The PDK used here is IHP SG13G2 with a modified .lib file: the timing, capacitance and power values were changed, while the .lef, .gds and wire RC files are unchanged. All results below are for the modified .lib, and differ from what the original PDK gives.

<file path="config.mk">
export PLATFORM = ihp-sg13g2
export DESIGN_NAME = ddr_refresh_sched
export DESIGN_NICKNAME = d
export VERILOG_FILES = /design/src/rtl/ddr_refresh_sched_pkg.sv /design/src/rtl/ddr_ref_timer.sv /design/src/rtl/ddr_refresh_sched.sv
export SDC_FILE = /design/constraint.sdc
export NUM_CORES = 1
export LEC_CHECK = 0
export BUFFER_PORTS_ARGS = -buffer_cell sg13g2_buf_2
export CAP_MARGIN = 15
export CORE_AREA = 25 25 120 123
export DETAILED_ROUTE_END_ITERATION = 8
export DIE_AREA = 0 0 145 148
export GPL_ROUTABILITY_DRIVEN = 0
export GPL_TIMING_DRIVEN = 0
export LIB_FILES = /design/modified/sg13g2_stdcell_typ_1p20V_25C.lib
export PLACE_DENSITY = 0.68
export SKIP_CTS_REPAIR_TIMING = 1
export SLEW_MARGIN = 0
export SYNTH_ARGS = -nofsm -noshare
export SYNTH_HDL_FRONTEND = slang
export SYNTH_HIERARCHICAL = 1
export SYNTH_SLANG_ARGS = --single-unit
</file>
<file path="constraint.sdc">
create_clock -name clock_t -period 3.79 [get_ports clock_t]
set_clock_uncertainty 0.05 [all_clocks]
set_input_delay 0.758 -clock clock_t [delete_from_list [all_inputs] [get_ports clock_t]]
set_output_delay 0.758 -clock clock_t [all_outputs]
set_load 0.005 [all_outputs]
</file>
<file path="src/rtl/ddr_refresh_sched_pkg.sv">
// Shared DDR4 timing defaults (clock_t cycles at tCK 1.25ns) and the refresh scheduler state type.
// No logic; latency and backpressure do not apply.
package ddr_refresh_sched_pkg;

    localparam int T_MRD_CYC        = 8;
    localparam int T_MOD_CYC        = 24;
    localparam int T_ZQINIT_CYC     = 1024;
    localparam int T_REFI_CYC       = 6240;
    localparam int T_RFC_CYC        = 280;
    localparam int T_RP_CYC         = 11;
    localparam int MAX_POSTPONE_DEF = 8;

    typedef enum logic [2:0] {
        S_IDLE,
        S_GRANT,
        S_PREA,
        S_WAIT_RP,
        S_REF,
        S_WAIT_RFC
    } sched_state_t;

endpackage

</file>
<file path="src/rtl/ddr_ref_timer.sv">
// tREFI interval timer with a saturating postponed-refresh count and sticky miss flag.
// Latency: expiry/issue reflected in ref_pending one cycle later; no backpressure.
module ddr_ref_timer
    import ddr_refresh_sched_pkg::*;
#(
    parameter int T_REFI       = T_REFI_CYC,
    parameter int MAX_POSTPONE = MAX_POSTPONE_DEF,
    parameter int CNT_W        = 16
) (
    input  logic       clock_t,
    input  logic       reset,
    input  logic       en,
    input  logic       ref_issued,
    output logic [3:0] ref_pending,
    output logic       ref_miss_err
);

    localparam logic [CNT_W-1:0] REFI_LAST = CNT_W'(T_REFI - 1);
    localparam logic [3:0]       PEND_MAX  = 4'(MAX_POSTPONE);

    logic [CNT_W-1:0] interval_cnt;
    logic             expiry;

    assign expiry = en && (interval_cnt == REFI_LAST);

    always_ff @(posedge clock_t) begin
        if (reset) begin
            interval_cnt <= '0;
            ref_pending  <= '0;
            ref_miss_err <= 1'b0;
        end else if (!en) begin
            interval_cnt <= '0;
            ref_pending  <= '0;
        end else begin
            interval_cnt <= expiry ? '0 : interval_cnt + CNT_W'(1);
            // An expiry in the REF cycle cancels the decrement, so it can never overflow.
            if (expiry && !ref_issued) begin
                if (ref_pending == PEND_MAX) begin
                    ref_miss_err <= 1'b1;
                end else begin
                    ref_pending <= ref_pending + 4'd1;
                end
            end else if (!expiry && ref_issued && (ref_pending != 4'd0)) begin
                ref_pending <= ref_pending - 4'd1;
            end
        end
    end

endmodule

</file>
<file path="src/rtl/ddr_refresh_sched.sv">
// Arbitrates the DDR4 command slot between host R/W and auto-refresh (PREA -> tRP -> REF -> tRFC).
// Latency: grant one cycle after rw_req seen in IDLE; host holds the slot until rw_done (no preemption).
module ddr_refresh_sched
    import ddr_refresh_sched_pkg::*;
#(
    parameter int T_REFI       = T_REFI_CYC,
    parameter int T_RFC        = T_RFC_CYC,
    parameter int T_RP         = T_RP_CYC,
    parameter int MAX_POSTPONE = MAX_POSTPONE_DEF,
    parameter int CNT_W        = 16
) (
    input  logic       clock_t,
    input  logic       reset,
    input  logic       config_done,
    input  logic       rw_req,
    input  logic       rw_done,
    output logic       rw_gnt,
    output logic       prea_rdy,
    output logic       ref_rdy,
    output logic       des_rdy,
    output logic [3:0] ref_pending,
    output logic       ref_miss_err
);

    localparam logic [CNT_W-1:0] RP_LOAD  = CNT_W'(T_RP - 2);
    localparam logic [CNT_W-1:0] RFC_LOAD = CNT_W'(T_RFC - 2);
    localparam logic [3:0]       PEND_MAX = 4'(MAX_POSTPONE);

    sched_state_t     state, state_nxt;
    logic [CNT_W-1:0] wait_cnt, wait_cnt_nxt;
    logic             ref_issued;

    assign ref_issued = (state == S_REF);

    ddr_ref_timer #(
        .T_REFI      (T_REFI),
        .MAX_POSTPONE(MAX_POSTPONE),
        .CNT_W       (CNT_W)
    ) u_ref_timer (
        .clock_t     (clock_t),
        .reset       (reset),
        .en          (config_done),
        .ref_issued  (ref_issued),
        .ref_pending (ref_pending),
        .ref_miss_err(ref_miss_err)
    );

    always_ff @(posedge clock_t) begin
        if (reset) begin
            state    <= S_IDLE;
            wait_cnt <= '0;
        end else begin
            state    <= state_nxt;
            wait_cnt <= wait_cnt_nxt;
        end
    end

    always_comb begin
        state_nxt    = state;
        wait_cnt_nxt = wait_cnt;
        rw_gnt       = 1'b0;
        prea_rdy     = 1'b0;
        ref_rdy      = 1'b0;
        des_rdy      = 1'b0;
        if (!config_done) begin
            state_nxt    = S_IDLE;
            wait_cnt_nxt = '0;
        end else begin
            case (state)
                S_IDLE: begin
                    des_rdy = 1'b1;
                    // A saturated backlog outranks the host; otherwise the host wins.
                    if (ref_pending == PEND_MAX) begin
                        state_nxt = S_PREA;
                    end else if (rw_req) begin
                        state_nxt = S_GRANT;
                    end else if (ref_pending != 4'd0) begin
                        state_nxt = S_PREA;
                    end
                end
                S_GRANT: begin
                    rw_gnt = 1'b1;
                    if (rw_done) begin
                        state_nxt = S_IDLE;
                    end
                end
                S_PREA: begin
                    prea_rdy     = 1'b1;
                    state_nxt    = S_WAIT_RP;
                    wait_cnt_nxt = RP_LOAD;
                end
                S_WAIT_RP: begin
                    des_rdy = 1'b1;
                    if (wait_cnt == '0) begin
                        state_nxt = S_REF;
                    end else begin
                        wait_cnt_nxt = wait_cnt - CNT_W'(1);
                    end
                end
                S_REF: begin
                    ref_rdy      = 1'b1;
                    state_nxt    = S_WAIT_RFC;
                    wait_cnt_nxt = RFC_LOAD;
                end
                S_WAIT_RFC: begin
                    des_rdy = 1'b1;
                    if (wait_cnt == '0) begin
                        state_nxt = S_IDLE;
                    end else begin
                        wait_cnt_nxt = wait_cnt - CNT_W'(1);
                    end
                end
                default: state_nxt = S_IDLE;
            endcase
        end
        if (reset) begin
            rw_gnt   = 1'b0;
            prea_rdy = 1'b0;
            ref_rdy  = 1'b0;
            des_rdy  = 1'b0;
        end
    end

endmodule

</file>
<file path="ihp-sg13g2_excerpts/config.mk">
# Some lines of ihp-sg13g2/config.mk
# The design's config.mk overrides what is set with ?=.
export DONT_USE_CELLS += \
sg13g2_lgcp_1 \
sg13g2_sighold \
sg13g2_slgcp_1 \
sg13g2_dfrbp_2
export MIN_ROUTING_LAYER    ?= Metal2
export MAX_ROUTING_LAYER    ?= Metal5
</file>
<file path="ihp-sg13g2_excerpts/tech.lef">
# Some lines of ihp-sg13g2/lef/sg13g2_tech.lef
LAYER Metal2
  TYPE ROUTING ;
  DIRECTION VERTICAL ;
  PITCH 0.48 ;
  WIDTH 0.20 ;
END Metal2
LAYER Metal3
  TYPE ROUTING ;
  DIRECTION HORIZONTAL ;
  PITCH 0.42 ;
  WIDTH 0.20 ;
END Metal3
LAYER Metal4
  TYPE ROUTING ;
  DIRECTION VERTICAL ;
  PITCH 0.48 ;
  WIDTH 0.20 ;
END Metal4
LAYER Metal5
  TYPE ROUTING ;
  DIRECTION HORIZONTAL ;
  PITCH 0.42 ;
  WIDTH 0.20 ;
END Metal5
# Some lines of ihp-sg13g2/lef/sg13g2_stdcell.lef
SITE CoreSite
  CLASS CORE ;
  SIZE 0.48 BY 3.78 ;
END CoreSite
</file>
<file path="ihp-sg13g2_excerpts/setRC.tcl">
# Some lines of ihp-sg13g2/setRC.tcl
# Resistance in kohm and capacitance in pF, per um of wire. Final timing uses extracted values instead.
set_layer_rc -layer Metal2 -resistance 2.53519E-03 -capacitance 1.69121E-04
set_layer_rc -layer Metal3 -resistance 1.54329E-03 -capacitance 1.82832E-04
set_layer_rc -layer Metal4 -resistance 6.31424E-04 -capacitance 1.66454E-04
set_layer_rc -layer Metal5 -resistance 6.84051E-04 -capacitance 8.57431E-05
set_wire_rc -signal -resistance 2.07259E-03 -capacitance 1.73072E-04
set_wire_rc -clock -resistance 2.48603E-03 -capacitance 1.44812E-04
</file>
<file path="ihp-sg13g2_excerpts/modified/cells.lib">
/* modified .lib (not the original values) */
/* Excerpt of the modified library that the flow read. Cells: for some kinds of gate, the type with
   the most instances after synthesis of run 1. Some cells of the worst setup path after layout of
   run 1 are included. Some of that path's arcs have their delay table, with only the index points
   near the path's slews and loads. The other tables are samples, cut to their first index points.
   Other cells, attributes and tables are omitted. */
/* /design/modified/sg13g2_stdcell_typ_1p20V_25C.lib (modified) */
library (sg13g2_stdcell_typ_1p20V_25C) {
  delay_model : table_lookup;
  capacitive_load_unit (1,pf);
  leakage_power_unit : "1pW";
  time_unit : "1ns";
  voltage_unit : "1V";
  nom_voltage : 1.2;
  power_lut_template (POWER_7x7ds1) {
    variable_1 : input_transition_time;
    variable_2 : total_output_net_capacitance;
  }
  lu_table_template (TIMING_DELAY_7x7ds1) {
    variable_1 : input_net_transition;
    variable_2 : total_output_net_capacitance;
  }
  power_lut_template (passive_POWER_7x1ds1) {
    variable_1 : input_transition_time;
  }
  cell (sg13g2_a21oi_1) {
    area : 9.072;
    cell_leakage_power : 143.096;
    pin (Y) {
      direction : "output";
      function : "!((A1*A2)+B1)";
      timing () {
        related_pin : "A1";
        timing_sense : negative_unate;
        timing_type : combinational;
        cell_rise (TIMING_DELAY_7x7ds1) {
          index_1 ("0.0186, 0.0966");
          index_2 ("0.001, 0.0234");
          values ( \
            "0.0361209, 0.137601", \
            "0.0559388, 0.162595" \
          );
        }
      }
      internal_power () {
        related_pin : "B1";
        rise_power (POWER_7x7ds1) {
          index_1 ("0.0186, 0.0966, 0.174");
          index_2 ("0.001, 0.0234, 0.039");
          values ( \
            "0.00136696, 0.0016397, 0.00161454", \
            "0.00133073, 0.00148801, 0.00151728", \
            "0.0014246, 0.00144134, 0.00147762" \
          );
        }
      }
    }
    pin (A1) {
      direction : "input";
      capacitance : 0.00322489;
    }
    pin (A2) {
      direction : "input";
      capacitance : 0.00326295;
    }
    pin (B1) {
      direction : "input";
      capacitance : 0.00307977;
    }
  }
  cell (sg13g2_and4_1) {
    area : 14.5152;
    cell_leakage_power : 253.688;
    pin (X) {
      direction : "output";
      function : "(A*B*C*D)";
      timing () {
        related_pin : "A";
        timing_sense : positive_unate;
        timing_type : combinational;
        cell_rise (TIMING_DELAY_7x7ds1) {
          index_1 ("0.0186, 0.0966, 0.174");
          index_2 ("0.001, 0.0234");
          values ( \
            "0.0944399, 0.163219", \
            "0.119404, 0.188753", \
            "0.139793, 0.209903" \
          );
        }
      }
    }
    pin (A) {
      direction : "input";
      capacitance : 0.00251196;
    }
    pin (B) {
      direction : "input";
      capacitance : 0.00264554;
    }
    pin (C) {
      direction : "input";
      capacitance : 0.00264066;
    }
    pin (D) {
      direction : "input";
      capacitance : 0.0026491;
    }
  }
  cell (sg13g2_buf_1) {
    area : 7.2576;
    cell_leakage_power : 202.983;
    pin (X) {
      direction : "output";
      function : "A";
      timing () {
        related_pin : "A";
        timing_sense : positive_unate;
        timing_type : combinational;
        cell_fall (TIMING_DELAY_7x7ds1) {
          index_1 ("0.0186, 0.0966");
          index_2 ("0.001, 0.0234, 0.039, 0.0648");
          values ( \
            "0.0405777, 0.0830761, 0.109936, 0.154129", \
            "0.0658206, 0.109445, 0.136355, 0.180584" \
          );
        }
      }
    }
    pin (A) {
      direction : "input";
      capacitance : 0.00212759;
    }
  }
  cell (sg13g2_buf_2) {
    area : 9.072;
    pin (X) {
      direction : "output";
      function : "A";
      timing () {
        related_pin : "A";
        timing_sense : positive_unate;
        timing_type : combinational;
        cell_rise (TIMING_DELAY_7x7ds1) {
          index_1 ("0.0186, 0.0966");
          index_2 ("0.001, 0.0468");
          values ( \
            "0.0431726, 0.0971755", \
            "0.0720015, 0.126837" \
          );
        }
      }
    }
    pin (A) {
      direction : "input";
      capacitance : 0.0024621;
    }
  }
  cell (sg13g2_dfrbpq_1) {
    area : 48.9888;
    cell_leakage_power : 929.139;
    pin (Q) {
      direction : "output";
      function : "IQ";
      timing () {
        related_pin : "CLK";
        timing_sense : non_unate;
        timing_type : rising_edge;
        cell_rise (TIMING_DELAY_7x7ds1) {
          index_1 ("0.0186, 0.0966");
          index_2 ("0.001, 0.0234");
          values ( \
            "0.110982, 0.157305", \
            "0.137657, 0.184388" \
          );
        }
      }
    }
    pin (CLK) {
      direction : "input";
      capacitance : 0.00216035;
      internal_power () {
        rise_power (passive_POWER_7x1ds1) {
          index_1 ("0.0186, 0.0966");
          values ( \
            "0.00872697, 0.0084218" \
          );
        }
      }
    }
    pin (D) {
      direction : "input";
      capacitance : 0.0011073;
    }
    pin (RESET_B) {
      direction : "input";
      capacitance : 0.00396759;
    }
    ff (IQ,IQN) {
      clear : "RESET_B'";
      clocked_on : "CLK";
      next_state : "D";
    }
  }
  cell (sg13g2_inv_1) {
    area : 5.4432;
    cell_leakage_power : 129.787;
    pin (Y) {
      direction : "output";
      function : "!(A)";
      timing () {
        related_pin : "A";
        timing_sense : negative_unate;
        timing_type : combinational;
        cell_rise (TIMING_DELAY_7x7ds1) {
          index_1 ("0.0186, 0.0966, 0.174");
          index_2 ("0.001, 0.0234, 0.039");
          values ( \
            "0.0232381, 0.0959335, 0.144795", \
            "0.0450117, 0.143938, 0.194746", \
            "0.055889, 0.181964, 0.238698" \
          );
        }
      }
    }
    pin (A) {
      direction : "input";
      capacitance : 0.0028101;
    }
  }
  cell (sg13g2_mux2_1) {
    area : 18.144;
    cell_leakage_power : 327.631;
    pin (X) {
      direction : "output";
      function : "(!S*A0)+(S*A1)";
      timing () {
        related_pin : "A0";
        timing_sense : positive_unate;
        timing_type : combinational;
        cell_rise (TIMING_DELAY_7x7ds1) {
          index_1 ("0.0186, 0.0966, 0.174");
          index_2 ("0.001, 0.0234");
          values ( \
            "0.0909821, 0.172309", \
            "0.13188, 0.213591", \
            "0.159711, 0.24245" \
          );
        }
      }
    }
    pin (A0) {
      direction : "input";
      capacitance : 0.00261372;
    }
    pin (A1) {
      direction : "input";
      capacitance : 0.00271153;
    }
    pin (S) {
      direction : "input";
      capacitance : 0.00474729;
    }
  }
  cell (sg13g2_nand2b_1) {
    area : 9.072;
    pin (Y) {
      direction : "output";
      function : "!(!A_N*B)";
      timing () {
        related_pin : "A_N";
        timing_sense : positive_unate;
        timing_type : combinational;
        cell_fall (TIMING_DELAY_7x7ds1) {
          index_1 ("0.0186, 0.0966");
          index_2 ("0.001, 0.0234");
          values ( \
            "0.0645298, 0.163447", \
            "0.0977038, 0.197232" \
          );
        }
      }
    }
    pin (A_N) {
      direction : "input";
      capacitance : 0.00248882;
    }
    pin (B) {
      direction : "input";
      capacitance : 0.00335816;
    }
  }
  cell (sg13g2_nand3_1) {
    area : 9.072;
    cell_leakage_power : 131.649;
    pin (Y) {
      direction : "output";
      function : "!(A*B*C)";
    }
    pin (A) {
      direction : "input";
      capacitance : 0.00319654;
    }
    pin (B) {
      direction : "input";
      capacitance : 0.00334053;
    }
    pin (C) {
      direction : "input";
      capacitance : 0.00330688;
    }
  }
  cell (sg13g2_nor2_1) {
    area : 7.2576;
    cell_leakage_power : 139.311;
    pin (Y) {
      direction : "output";
      function : "!(A+B)";
      internal_power () {
        related_pin : "B";
        rise_power (POWER_7x7ds1) {
          index_1 ("0.0186, 0.0966, 0.174");
          index_2 ("0.001, 0.0234");
          values ( \
            "0.00176056, 0.00208986", \
            "0.00169482, 0.00189022", \
            "0.00181627, 0.00187279" \
          );
        }
      }
    }
    pin (A) {
      direction : "input";
      capacitance : 0.00307109;
    }
    pin (B) {
      direction : "input";
      capacitance : 0.00294825;
    }
  }
  cell (sg13g2_nor4_1) {
    area : 10.8864;
    pin (Y) {
      direction : "output";
      function : "!(A+B+C+D)";
      timing () {
        related_pin : "D";
        timing_sense : negative_unate;
        timing_type : combinational;
        cell_rise (TIMING_DELAY_7x7ds1) {
          index_1 ("0.0186, 0.0966, 0.174");
          index_2 ("0.001, 0.0234, 0.039");
          values ( \
            "0.0491849, 0.235072, 0.361623", \
            "0.0660609, 0.25265, 0.379793", \
            "0.0791685, 0.271351, 0.398386" \
          );
        }
      }
    }
    pin (A) {
      direction : "input";
      capacitance : 0.00301662;
    }
    pin (B) {
      direction : "input";
      capacitance : 0.00303303;
    }
    pin (C) {
      direction : "input";
      capacitance : 0.00300205;
    }
    pin (D) {
      direction : "input";
      capacitance : 0.00286092;
    }
  }
  cell (sg13g2_o21ai_1) {
    area : 9.072;
    cell_leakage_power : 250.747;
    pin (Y) {
      direction : "output";
      function : "!((A1+A2)*B1)";
      timing () {
        related_pin : "A1";
        timing_sense : negative_unate;
        timing_type : combinational;
        cell_rise (TIMING_DELAY_7x7ds1) {
          index_1 ("0.0186, 0.0966, 0.174");
          index_2 ("0.001, 0.0234, 0.039");
          values ( \
            "0.0715204, 0.239281, 0.354153", \
            "0.102023, 0.273954, 0.389129", \
            "0.121856, 0.303629, 0.419225" \
          );
        }
      }
    }
    pin (A1) {
      direction : "input";
      capacitance : 0.00313554;
    }
    pin (A2) {
      direction : "input";
      capacitance : 0.00310676;
    }
    pin (B1) {
      direction : "input";
      capacitance : 0.00298496;
    }
  }
  cell (sg13g2_or4_1) {
    area : 14.5152;
    cell_leakage_power : 230.843;
    pin (X) {
      direction : "output";
      function : "(A+B+C+D)";
      timing () {
        related_pin : "A";
        timing_sense : positive_unate;
        timing_type : combinational;
        cell_rise (TIMING_DELAY_7x7ds1) {
          index_1 ("0.0186, 0.0966, 0.174");
          index_2 ("0.001, 0.0234");
          values ( \
            "0.083762, 0.170117", \
            "0.137181, 0.223346", \
            "0.174095, 0.261791" \
          );
        }
      }
    }
    pin (A) {
      direction : "input";
      capacitance : 0.00232906;
    }
    pin (B) {
      direction : "input";
      capacitance : 0.00224744;
    }
    pin (C) {
      direction : "input";
      capacitance : 0.00221795;
    }
    pin (D) {
      direction : "input";
      capacitance : 0.00214406;
    }
  }
  cell (sg13g2_tiehi) {
    area : 7.2576;
    cell_leakage_power : 86.5185;
    pin (L_HI) {
      direction : "output";
      function : "1";
    }
  }
  cell (sg13g2_xor2_1) {
    area : 14.5152;
    cell_leakage_power : 306.796;
    pin (X) {
      direction : "output";
      function : "(A^B)";
      timing () {
        related_pin : "A";
        timing_sense : non_unate;
        timing_type : combinational;
        cell_rise (TIMING_DELAY_7x7ds1) {
          index_1 ("0.0186, 0.0966");
          index_2 ("0.001, 0.0234, 0.039");
          values ( \
            "0.0446319, 0.144907, 0.213585", \
            "0.0663781, 0.170063, 0.238965" \
          );
        }
      }
    }
    pin (A) {
      direction : "input";
      capacitance : 0.00413659;
    }
    pin (B) {
      direction : "input";
      capacitance : 0.00369764;
    }
  }
}
</file>
(results with the modified .lib)
## Cells and area after synthesis of run 1, for the excerpt's cell types

Instances and area:

| library cell | number | area of all instances (µm²) |
|---|---|---|
| dfrbpq_1 | 40 | 1959.6 |
| nor2_1 | 38 | 275.8 |
| a21oi_1 | 21 | 190.5 |
| nand3_1 | 19 | 172.4 |
| nand2b_1 | 13 | 117.9 |
| o21ai_1 | 13 | 117.9 |
| xor2_1 | 12 | 174.2 |
| inv_1 | 12 | 65.3 |
| nor4_1 | 8 | 87.1 |
| buf_1 | 8 | 58.1 |
| and4_1 | 7 | 101.6 |
| mux2_1 | 6 | 108.9 |
| or4_1 | 4 | 58.1 |
| tiehi | 2 | 14.5 |
| buf_2 | 1 | 9.1 |
| types not in the excerpt (18) | 79 | 865.4 |
| total | 283 | 4376.3 |

## Cell delays on the worst setup path of the routed design of run 1

With extracted wires. A load is pins plus wire; the timer also models wire resistance, so a delay can differ from the table's value at that load.

| launch | value |
|---|---|
| kind | input to output |
| input arrival | 0.7580 ns |

Arc by arc:

| library cell | arc | transitions | input wire delay (ns) | input transition (ns) | output load (pF) | arc delay (ns) |
|---|---|---|---|---|---|---|
| buf_2 | A to X | fall to fall | 0.0000 | 0.0001 | 0.0161 | 0.0558 |
| nand2b_1 | A_N to Y | fall to fall | 0.0002 | 0.0278 | 0.0085 | 0.1017 |
| buf_1 | A to X | fall to fall | 0.0001 | 0.0642 | 0.0152 | 0.0827 |
| buf_1 | A to X | fall to fall | 0.0000 | 0.0433 | 0.0364 | 0.1135 |
| nor4_1 | D to Y | fall to rise | 0.0004 | 0.0907 | 0.0041 | 0.0904 |
| buf_2 | A to X | rise to rise | 0.0000 | 0.0927 | 0.0087 | 0.0798 |

| at the end point | value |
|---|---|
| arrival | 1.2829 ns |
| required time | 2.9820 ns |
| slack | 1.6991 ns |

(results with the modified .lib)
==> summary.txt, run 1 <==
Global route
  – Global route overflow: 0
  – First-pass GRT wire length: 12600 µm
  – Initial antenna violation count: 0
  – Total Routing Usage GR: 0.0501
  – Largest net degree at the start of global routing: 9
  – Vias in the first global route: between 2k and 2.5k

Route
  – Routed wire per std cell: between 20 and 25 µm
  – Total number of vias: 2032
  – Routed vias/inst: 5.77
  – 1st-iter DRT viols: roughly 120
  – Residual DRC count: 0
  – TritonRoute pass-1 iters: 4
  – Antenna viol nets, final: 0
  – Total Wirelength: 7310 µm

Worst setup path
  – Critical Path End Type: output pin
  – Critical path type: input pin to output pin
  – Largest fanout on the critical path: 8
  – Worst-path cell chain: buf_2 -> nand2b_1 -> buf_1 -> buf_1 -> nor4_1 -> buf_2
  – Worst Path Required: 2980 ps
  – Crit path max-delay cell type: buf_1
  – Critical Path AT: 1280 ps
  – Crit path largest cell delay: approximately 110 ps
  – Worst setup SP type: input pin

Die
  – Initial Utilization: 0.490
  – # IOs: 14
  – Core area: 0.00894 mm²
  – Die height: between 100 and 150 µm
  – Row cnt: 25
  – Die width: 145 µm
  – Die area: 0.0215 mm²
  – Tapcells: 0

Clocking
  – CTS root buffer: buf_4
  – CTS tree: built
  – Worst-Skew Late Latency: 160 ps
  – Clk sink count: 40
  – CTS buffer count: 9
  – Clk slew on worst S/H paths: around 30 ps
  – Maximum root-to-sink buffer count: 2
  – Htree depth: 3

Final layout
  – Area delta synth->final: 13.5%
  – Most frequent cells in the layout: 40 x dfrbpq_1, 40 x tiehi, 38 x nor2_1, 21 x a21oi_1, 19 x nand3_1
  – Ratio of cells with drive above 1 in the final layout: 0.0824
  – NumNets Final: 359
  – N_diodes: 0

Timing
  – Final min period: 2090 ps
  – Worst Tran Pin Value: 328 ps
  – PnR worst setup slack: ~1700 ps
  – Fmax: 0.478 GHz
  – Final period util: 0.552
  – Setup tns final: 0 ps
  – RSZ-0062 raised after global routing: false
  – Max-fanout violation count: 0
  – Fin. max-slew vios: 0
  – Final setup vio count: 0
  – Fin. Hold Viols: 0
  – Slew margin rel.: 0.869

Place
  – Dpl hpwl: 5670 µm
  – PortBufs: 13
  – Setup Slack @ Placement: 1700 ps

Min path
  – Worst Hold Class: flop to flop

Logic synthesis
  – Seq/Total Area, Yosys: 0.448
  – Cell variety after synth: 33
  – Mapped Cells: around 280
  – #FFs+latches synth: 40
  – Ys Warns: 4
  – Syn Area/Cell: 15.5 µm²
  – Synthesized area: roughly 0.0044 mm²

Outcome
  – Status: complete, no violations

Pwr
  – VDD IR max: 0.00105 V
  – Total power: 0.620 mW
  – P per Cell Area: 125 mW/mm²
  – Lkg Pwr: around 410 nW

Run
  – MaxCap Viol Count: 0
-- critical path: cells and delay by family --
| kind | cells | cell delay (ps) |
|---|---|---|
| buffers and inverters | 4 | 330 |
| AND/OR/NAND/NOR | 2 | 190 |
-- report_power, final --
part | internal, mW | switching, mW
clock | 0.0670 | 0.0809
combinational | 0.00431 | 0.0137
sequential | 0.453 | 0.000700
-- synthesized netlist by cell type --
cell,count,area share
a21o_1,3,0.0087
a21oi_1,21,0.044
a221oi_1,4,0.013
a22oi_1,2,0.0050
and2_1,3,0.0062
and3_1,1,0.0029
and4_1,7,0.023
buf_1,8,0.013
buf_2,1,0.0021
buf_4,1,0.0033
buf_8,1,0.0054
dfrbpq_1,40,0.45
inv_1,12,0.015
mux2_1,6,0.025
nand2_1,17,0.028
nand2_2,1,0.0025
nand2b_1,13,0.027
nand2b_2,1,0.0033
nand3_1,19,0.039
nand3b_1,2,0.0058
nand4_1,8,0.020
nor2_1,38,0.063
nor2b_1,8,0.017
nor3_1,8,0.017
nor4_1,8,0.020
nor4_2,2,0.010
o21ai_1,13,0.027
or2_1,4,0.0083
or3_1,3,0.0087
or4_1,4,0.013
tiehi,2,0.0033
xnor2_1,10,0.033
xor2_1,12,0.040
-- cell type report --
cell class	instances	area (µm²)
Sequential cell	40	1960
Multi-Input combinational cell	218	2230
Clock buffer	9	131
Fill cell	501	3970
Inverter	12	65.3
Tie cell	40	290
Buffer	11	105
Timing Repair Buffer	22	183
-- per-layer routing --
layer / part of all wire / track usage / vias up / routed length, µm
Metal5: 0 / 0 / - / 0
Metal4: 0.017 / 0 / 0 / 124
Metal3: 0.41 / 0.0734 / 36 / 3030
Metal1: - / - / 1115 / -
Metal2: 0.57 / 0.135 / 881 / 4160
-- metrics by stage --
stage / util / instances / instance area (µm²) / hold slack (ps)
CTS: 0.556 / 352 / 4970 / 157
global route: 0.556 / 352 / 4970 / 179
detailed placement: 0.541 / 343 / 4840 / 151
floorplan: - / 321 / 4650 / 138
finish: 0.556 / 352 / 4970 / 156
global placement: 0.534 / 334 / 4770 / 152
-- final timing paths --
kind | endpoint | cells past startpoint | slack, ps | start
setup / recovery | rw_gnt | 6 | 1700 | reset
hold / removal | u_ref_timer/interval_cnt[0]$_SDFF_PP0_ | 1 | 160 | u_ref_timer/interval_cnt[0]$_SDFF_PP0_
setup reg to reg | wait_cnt[13]$_SDFFE_PP0P_ | 5 | 2310 | wait_cnt[1]$_SDFFE_PP0P_
hold reg to reg | u_ref_timer/interval_cnt[0]$_SDFF_PP0_ | 1 | 160 | u_ref_timer/interval_cnt[0]$_SDFF_PP0_
-- sequential cells by signal, summed over array words and instances, names as in the netlist --
register and flops:
u_ref_timer/interval_cnt 16, wait_cnt 16, u_ref_timer/ref_pending 4, state 3, u_ref_timer/ref_miss_err 1
-- kinds of logic after synthesis --
family,Yosys count,synth area share
multiplexers,6,0.0249
buffers and inverters,23,0.0390
other,2,0.00332
flip-flops,40,0.448
XOR/XNOR,22,0.0730
AO/OA/AOI/OAI,43,0.0974
AND/OR/NAND/NOR,147,0.315
No activity file was read; power rests on OpenSTA's default activity.
==> run 2, diff against run 1 <==
Settings changed: PLACE_DENSITY 0.68 to 0.7.
Clock period 3.79 ns to 1.7 ns, I/O delays scaled along.
(results with the modified .lib)
==> run 2 against run 1 <==
Effect of this change: critical path type is now flop to flop; total power is 120% higher; clock power is 130% higher; critical path depth is 1 lower; utilization stayed put; cell count stayed put; global-route usage is 0.17 points lower; via count is 0.34% higher; largest power group unchanged.
==> summary.txt, run 2 (synthesis results as in run 1) <==
Die
  – Tapcells: 0 (unchanged)
  – Core area: 0.00894 mm² (unchanged)
  – Die height: 148 µm (unchanged)
  – # IOs: 14 (unchanged)
  – Die width: 145 µm (unchanged)
  – Die area: 0.0215 mm² (unchanged)
  – Initial Utilization: 0.490 (unchanged)
  – Row cnt: 25 (unchanged)

Global route
  – Global route overflow: 0 (unchanged)
  – Largest net degree at the start of global routing: 9 (unchanged)
  – First-pass GRT wire length: 12000 µm (-4.3%)
  – Vias in the first global route: 2076 (-3.2%)
  – Initial antenna violation count: 0 (unchanged)
  – Total Routing Usage GR: 0.0485 (-0.00167)

Pwr
  – Lkg Pwr: 403 nW (-1.2%)
  – VDD IR max: 0.00638 V (+510%)
  – Gate power share: 0.029 (about the same)
  – Sequential Power Share: 0.727 (-0.005)
  – Net Sw Power: 0.222 mW (+130%)
  – Switching Fraction: 0.160 (+0.00613)
  – P per Cell Area: 280 mW/mm² (+120%)
  – Cell internal pwr: 1.17 mW (+120%)
  – Total power: 1.39 mW (+120%)
  – Clock share of power: 0.244 (+0.005)

Timing
  – Final period util: 0.905
  – Max-fanout violation count: 0 (unchanged)
  – Final min period: 1540 ps
  – RSZ-0062 raised after global routing: false
  – Slew margin rel.: 0.865 (-0.00376)
  – Worst Tran Pin Value: 337 ps (+9.42 ps)
  – Fin. Hold Viols: 0 (unchanged)
  – Setup tns final: 0 ps (unchanged)
  – Final setup vio count: 0 (unchanged)
  – Fmax: approximately 0.65 GHz
  – Fin. max-slew vios: 0 (unchanged)

Run
  – MaxCap Viol Count: 0 (unchanged)

Clocking
  – Clk slew on worst S/H paths: 30 ps (about the same)
  – CTS buffer count: 9 (unchanged)
  – Maximum root-to-sink buffer count: 2 (unchanged)
  – Worst-Skew Late Latency: 160 ps (about the same)
  – Htree depth: 3 (unchanged)
  – CTS tree: built
  – Clk sink count: 40 (unchanged)
  – CTS root buffer: buf_4

Outcome
  – Status: complete, no violations

Worst setup path
  – Reg2Reg Setup Slack: 160 ps (-2150 ps)
  – Worst Path Required: 1720 ps (-1260 ps)
  – Worst setup SP type: flop
  – Critical path type: flop to flop
  – Crit path max-delay cell type: or4_1
  – Critical Path End Type: flop
  – Crit path largest cell delay: 390 ps (+280 ps)
  – Largest fanout on the critical path: 8 (unchanged)
  – Critical Path AT: 1560 ps (+280 ps)
  – Worst-path cell chain: nor4_2 -> nand4_1 -> or4_1 -> or3_1 -> a21oi_1

Route
  – Routed vias/inst: 5.79 (+0.34%)
  – Antenna viol nets, final: 0 (unchanged)
  – TritonRoute pass-1 iters: 4 (unchanged)
  – 1st-iter DRT viols: 140 (+18%)
  – Total Wirelength: 7310 µm (about the same)
  – Total number of vias: 2039 (+0.34%)
  – Routed wire per std cell: 20.8 µm (about the same)
  – Residual DRC count: 0 (unchanged)

Final layout
  – Ratio of cells with drive above 1 in the final layout: 0.0824 (unchanged)
  – Final Non-Filler Cells: 352 (unchanged)
  – Area delta synth->final: 13.5% (unchanged)
  – Fill cell count: 522 (+4.2%)
  – Finished Core Util: 0.556 (unchanged)
  – Regs by FF count: u_ref_timer/interval_cnt x16, wait_cnt x16, u_ref_timer/ref_pending x4
  – N_diodes: 0 (unchanged)
  – NumNets Final: 359 (unchanged)
  – Most frequent cells in the layout: 40 x dfrbpq_1, 40 x tiehi, 38 x nor2_1, 21 x a21oi_1, 19 x nand3_1

Place
  – PortBufs: 13 (unchanged)
  – Dpl hpwl: 5580 µm (-1.7%)
  – Inst Count DP: 343 (unchanged)

Min path
  – Worst Hold Class: flop to flop
==> run 2: critical path, delay by kind of cell (launching register included) <==
| kind | cells | cell delay [ps] |
|---|---|---|
| AND/OR/NAND/NOR | 4 | 1180 |
| AO/OA/AOI/OAI | 1 | 60 |
| flip-flops | 1 | 160 |
==> run 2: power by group through the flow <==
stage          clock network (mW)  logic [mW]  registers [mW]
2_1_floorplan                   0      0.0254            1.02
3_3_place_gp                    0      0.0373            1.02
6_report                    0.340      0.0404            1.01
5_1_grt                     0.393      0.0466            1.01
4_1_cts                     0.356      0.0393            1.01
3_5_place_dp                    0      0.0392            1.02
==> run 2: layout make-up <==
| cell class | count | area (µm²) | share of cell area |
|---|---|---|---|
| tie cells | 40 | 290 | 0.0585 |
| clock buffers | 9 | 131 | 0.0263 |
| plain buffers | 11 | 105 | 0.0212 |
| inverters | 12 | 65.3 | 0.0132 |
| multi-input cells | 218 | 2230 | 0.449 |
| repair buffers | 22 | 183 | 0.0369 |
| flip-flops and latches | 40 | 1960 | 0.395 |
==> run 2: per-layer routing <==
metal | track usage | routed length, µm | part of all wire
Metal2 | 0.130 | 3960 | 0.54
Metal4 | 0 | 241 | 0.033
Metal3 | 0.0713 | 3100 | 0.42
Metal5 | 0 | 0 | 0
==> run 2: worst paths after layout <==
kind	start	to	cells after the start
max	wait_cnt[1]$_SDFFE_PP0P_	wait_cnt[13]$_SDFFE_PP0P_	5
min	u_ref_timer/interval_cnt[0]$_SDFF_PP0_	u_ref_timer/interval_cnt[0]$_SDFF_PP0_	1
max reg2reg	wait_cnt[1]$_SDFFE_PP0P_	wait_cnt[13]$_SDFFE_PP0P_	5
min reg2reg	u_ref_timer/interval_cnt[0]$_SDFF_PP0_	u_ref_timer/interval_cnt[0]$_SDFF_PP0_	1
==> run 2: per-stage QoR <==
| step | hold WS (ps) | setup slack (ps) | area, µm² |
|---|---|---|---|
| after global placement | 151 | 221 | 4770 |
| after floorplan | 138 | 450 | 4650 |
| after CTS | 166 | 168 | 4970 |
| final | 165 | 162 | 4970 |
| after global routing | 176 | 60.9 | 4970 |
| after detailed placement | 159 | 172 | 4840 |
==> run 3, diff against run 2 <==
Settings changed: BUFFER_PORTS_ARGS -buffer_cell sg13g2_buf_2 to -buffer_cell sg13g2_buf_4, CTS_BUF_LIST set to sg13g2_buf_8.
(results with the modified .lib)
==> run 3 against run 2 <==
Effect of this change: critical path depth unchanged; first-iteration DRC count up 34%; clock-buffer cell count did not move; combinational power is 5.7% higher; routed wire length up 1.1%; sequential share of layout area down 1.2 points; cell count is the same; critical endpoint unchanged.
==> summary.txt, run 3 (synthesis results as in run 1) <==
Timing
  – Max-fanout violation count: 0 (unchanged)
  – PnR worst setup slack: 170 ps (+8.06 ps)
  – Fin. max-slew vios: 0 (unchanged)
  – Final period util: 0.900 (-0.00474)
  – Setup tns final: 0 ps (unchanged)
  – WHS: 155 ps (-10.0 ps)
  – Slew margin rel.: 0.858 (-0.00705)
  – Final setup vio count: 0 (unchanged)
  – Final min period: 1530 ps (-8.06 ps)
  – Fin. Hold Viols: 0 (unchanged)
  – RSZ-0062 raised after global routing: false
  – Worst Tran Pin Value: 355 ps (+17.7 ps)
  – Fmax: 0.654 GHz (+0.53%)

Clocking
  – Clk slew on worst S/H paths: 20 ps (about the same)
  – CTS buffer count: 9 (unchanged)
  – CTS tree: built
  – CTS root buffer: buf_8
  – Htree depth: 3 (unchanged)
  – Maximum root-to-sink buffer count: 2 (unchanged)
  – Clk sink count: 40 (unchanged)
  – Worst-Skew Late Latency: 120 ps (-40 ps)

Final layout
  – Regs by FF count: u_ref_timer/interval_cnt x16, wait_cnt x16, u_ref_timer/ref_pending x4
  – Ratio of cells with drive above 1 in the final layout: 0.0824 (unchanged)
  – N_diodes: 0 (unchanged)
  – NumNets Final: 359 (unchanged)
  – Cell area after layout: 0.00512 mm² (+3.1%)
  – Most frequent cells in the layout: 40 x dfrbpq_1, 40 x tiehi, 38 x nor2_1, 21 x a21oi_1, 19 x nand3_1
  – Area delta synth->final: 17.0%
  – Fill cell count: 508 (-2.7%)

Worst setup path
  – Crit path max-delay cell type: or4_1
  – Reg2Reg Setup Slack: 170 ps (about the same)
  – Critical Path End Type: flop
  – Worst-path cell chain: nor4_2 -> nand4_1 -> or4_1 -> or3_1 -> a21oi_1
  – FF-to-FF Start: wait_cnt[1]$_SDFFE_PP0P_
  – Worst Path Required: 1680 ps (-40 ps)
  – End of the worst register-to-register path: wait_cnt[13]$_SDFFE_PP0P_
  – Critical path type: flop to flop
  – Largest fanout on the critical path: 8 (unchanged)
  – CP delay by family, top: simple AND/OR/NAND/NOR gates
  – Worst Path Buf+Inv: 0 (unchanged)
  – Crit path largest cell delay: 400 ps (about the same)
  – Reg2Reg Depth: 5 (unchanged)
  – Worst setup SP type: flop
  – Critical Path AT: 1510 ps (-50 ps)

Route
  – Routed vias/inst: 5.96 (+2.8%)
  – Total number of vias: 2097 (+2.8%)
  – Residual DRC count: 0 (unchanged)
  – Routed wire per std cell: 21.0 µm (+1.1%)
  – Antenna viol nets, final: 0 (unchanged)
  – 1st-iter DRT viols: 187 (+34%)
  – Metal2 Routed Length: 4040 µm (+2.0%)
  – Metal3 WL: 3150 µm (+1.6%)
  – TritonRoute pass-1 iters: 4 (unchanged)
  – Total Wirelength: 7390 µm (+1.1%)
  – DR top layer: Metal5
  – Routed wl Metal4: 183 µm (-24%)

Pwr
  – Switching Fraction: 0.155 (-0.00438)
  – P per Cell Area: 306 mW/mm² (+9.3%)
  – Net Sw Power: 0.244 mW (+9.5%)
  – VDD IR max: 0.00162 V (-75%)
  – Sequential Power Share: 0.647 (-0.080)
  – Gate power share: 0.027 (-0.002)
  – Lkg Pwr: 401 nW (-0.59%)
  – Cell internal pwr: 1.32 mW (+13%)
  – Clock share of power: 0.326 (+0.082)

Global route
  – Global route overflow: 0 (unchanged)
  – Vias in the first global route: 2160 (+4.0%)
  – Initial antenna violation count: 0 (unchanged)
  – First-pass GRT wire length: 12600 µm (+4.5%)
  – Total Routing Usage GR: 0.0502 (+0.00171)
  – Largest net degree at the start of global routing: 9 (unchanged)

Min path
  – Worst Hold Class: flop to flop
  – Hold path endpoint: u_ref_timer/interval_cnt[0]$_SDFF_PP0_
  – Hold Crit Depth: 1 (unchanged)
  – Min-delay src: u_ref_timer/interval_cnt[0]$_SDFF_PP0_

Die
  – Initial Utilization: 0.490 (unchanged)
  – Tapcells: 0 (unchanged)
  – Die width: 145 µm (unchanged)
  – Die height: 148 µm (unchanged)
  – Row cnt: 25 (unchanged)
  – Core area: 0.00894 mm² (unchanged)
  – Die area: 0.0215 mm² (unchanged)
  – # IOs: 14 (unchanged)

Place
  – Setup Slack @ Placement: 164 ps (-8.22 ps)
  – PortBufs: 13 (unchanged)
  – Dpl cell area: 0.00491 mm² (+1.5%)
  – Dpl hpwl: 5640 µm (+1.2%)

Run
  – MaxCap Viol Count: 0 (unchanged)

Outcome
  – Status: complete, no violations
-- run 3: through the flow --
stage | total power [mW] | utilization | instances
3_5_place_dp | 1.06 | 0.549 | 343
5_1_grt | 1.63 | 0.573 | 352
3_3_place_gp | 1.06 | 0.542 | 334
6_report | 1.57 | 0.573 | 352
4_1_cts | 1.59 | 0.573 | 352
2_1_floorplan | 1.04 | - | 321
-- run 3: worst max path at each step --
stage / startpoint / end / slack (ps) / depth (start not counted)
final: wait_cnt[1]$_SDFFE_PP0P_ / wait_cnt[13]$_SDFFE_PP0P_ / 170 / 5
after global routing: wait_cnt[1]$_SDFFE_PP0P_ / wait_cnt[13]$_SDFFE_PP0P_ / 40 / 5
after CTS: wait_cnt[1]$_SDFFE_PP0P_ / wait_cnt[13]$_SDFFE_PP0P_ / 160 / 5
after global placement: wait_cnt[1]$_SDFFE_PP0P_ / wait_cnt[13]$_SDFFE_PP0P_ / 220 / 5
after detailed placement: wait_cnt[1]$_SDFFE_PP0P_ / wait_cnt[13]$_SDFFE_PP0P_ / 160 / 5
after floorplan: wait_cnt[1]$_SDFFE_PP0P_ / wait_cnt[13]$_SDFFE_PP0P_ / 450 / 5
-- run 3: worst reg2reg max path: stages (launching register included) --
cell and delay (ps):
dfrbpq_1 150, nor4_2 230, nand4_1 350, or4_1 400, or3_1 200, a21oi_1 50
-- run 3: layout make-up --
type,instances,area [µm²],share of cell area
Multi-Input combinational cell,218,2230,0.436
Sequential cell,40,1960,0.383
Tie cell,40,290,0.0567
Timing Repair Buffer,22,254,0.0496
Clock buffer,9,212,0.0415
Buffer,11,105,0.0206
Inverter,12,65.3,0.0128
-- run 3: per-layer routing --
layer	vias to the layer above	GRT usage
Metal1	1125	-
Metal4	2	0
Metal5	-	0
Metal2	923	0.136
Metal3	47	0.0726
-- run 3: power groups by stage --
stage / registers [mW] / clock network (mW) / logic, mW
final: 1.01 / 0.510 / 0.0427
after global routing: 1.01 / 0.569 / 0.0499
after CTS: 1.01 / 0.533 / 0.0416
after detailed placement: 1.02 / 0 / 0.0413
after global placement: 1.02 / 0 / 0.0394
after floorplan: 1.02 / 0 / 0.0254
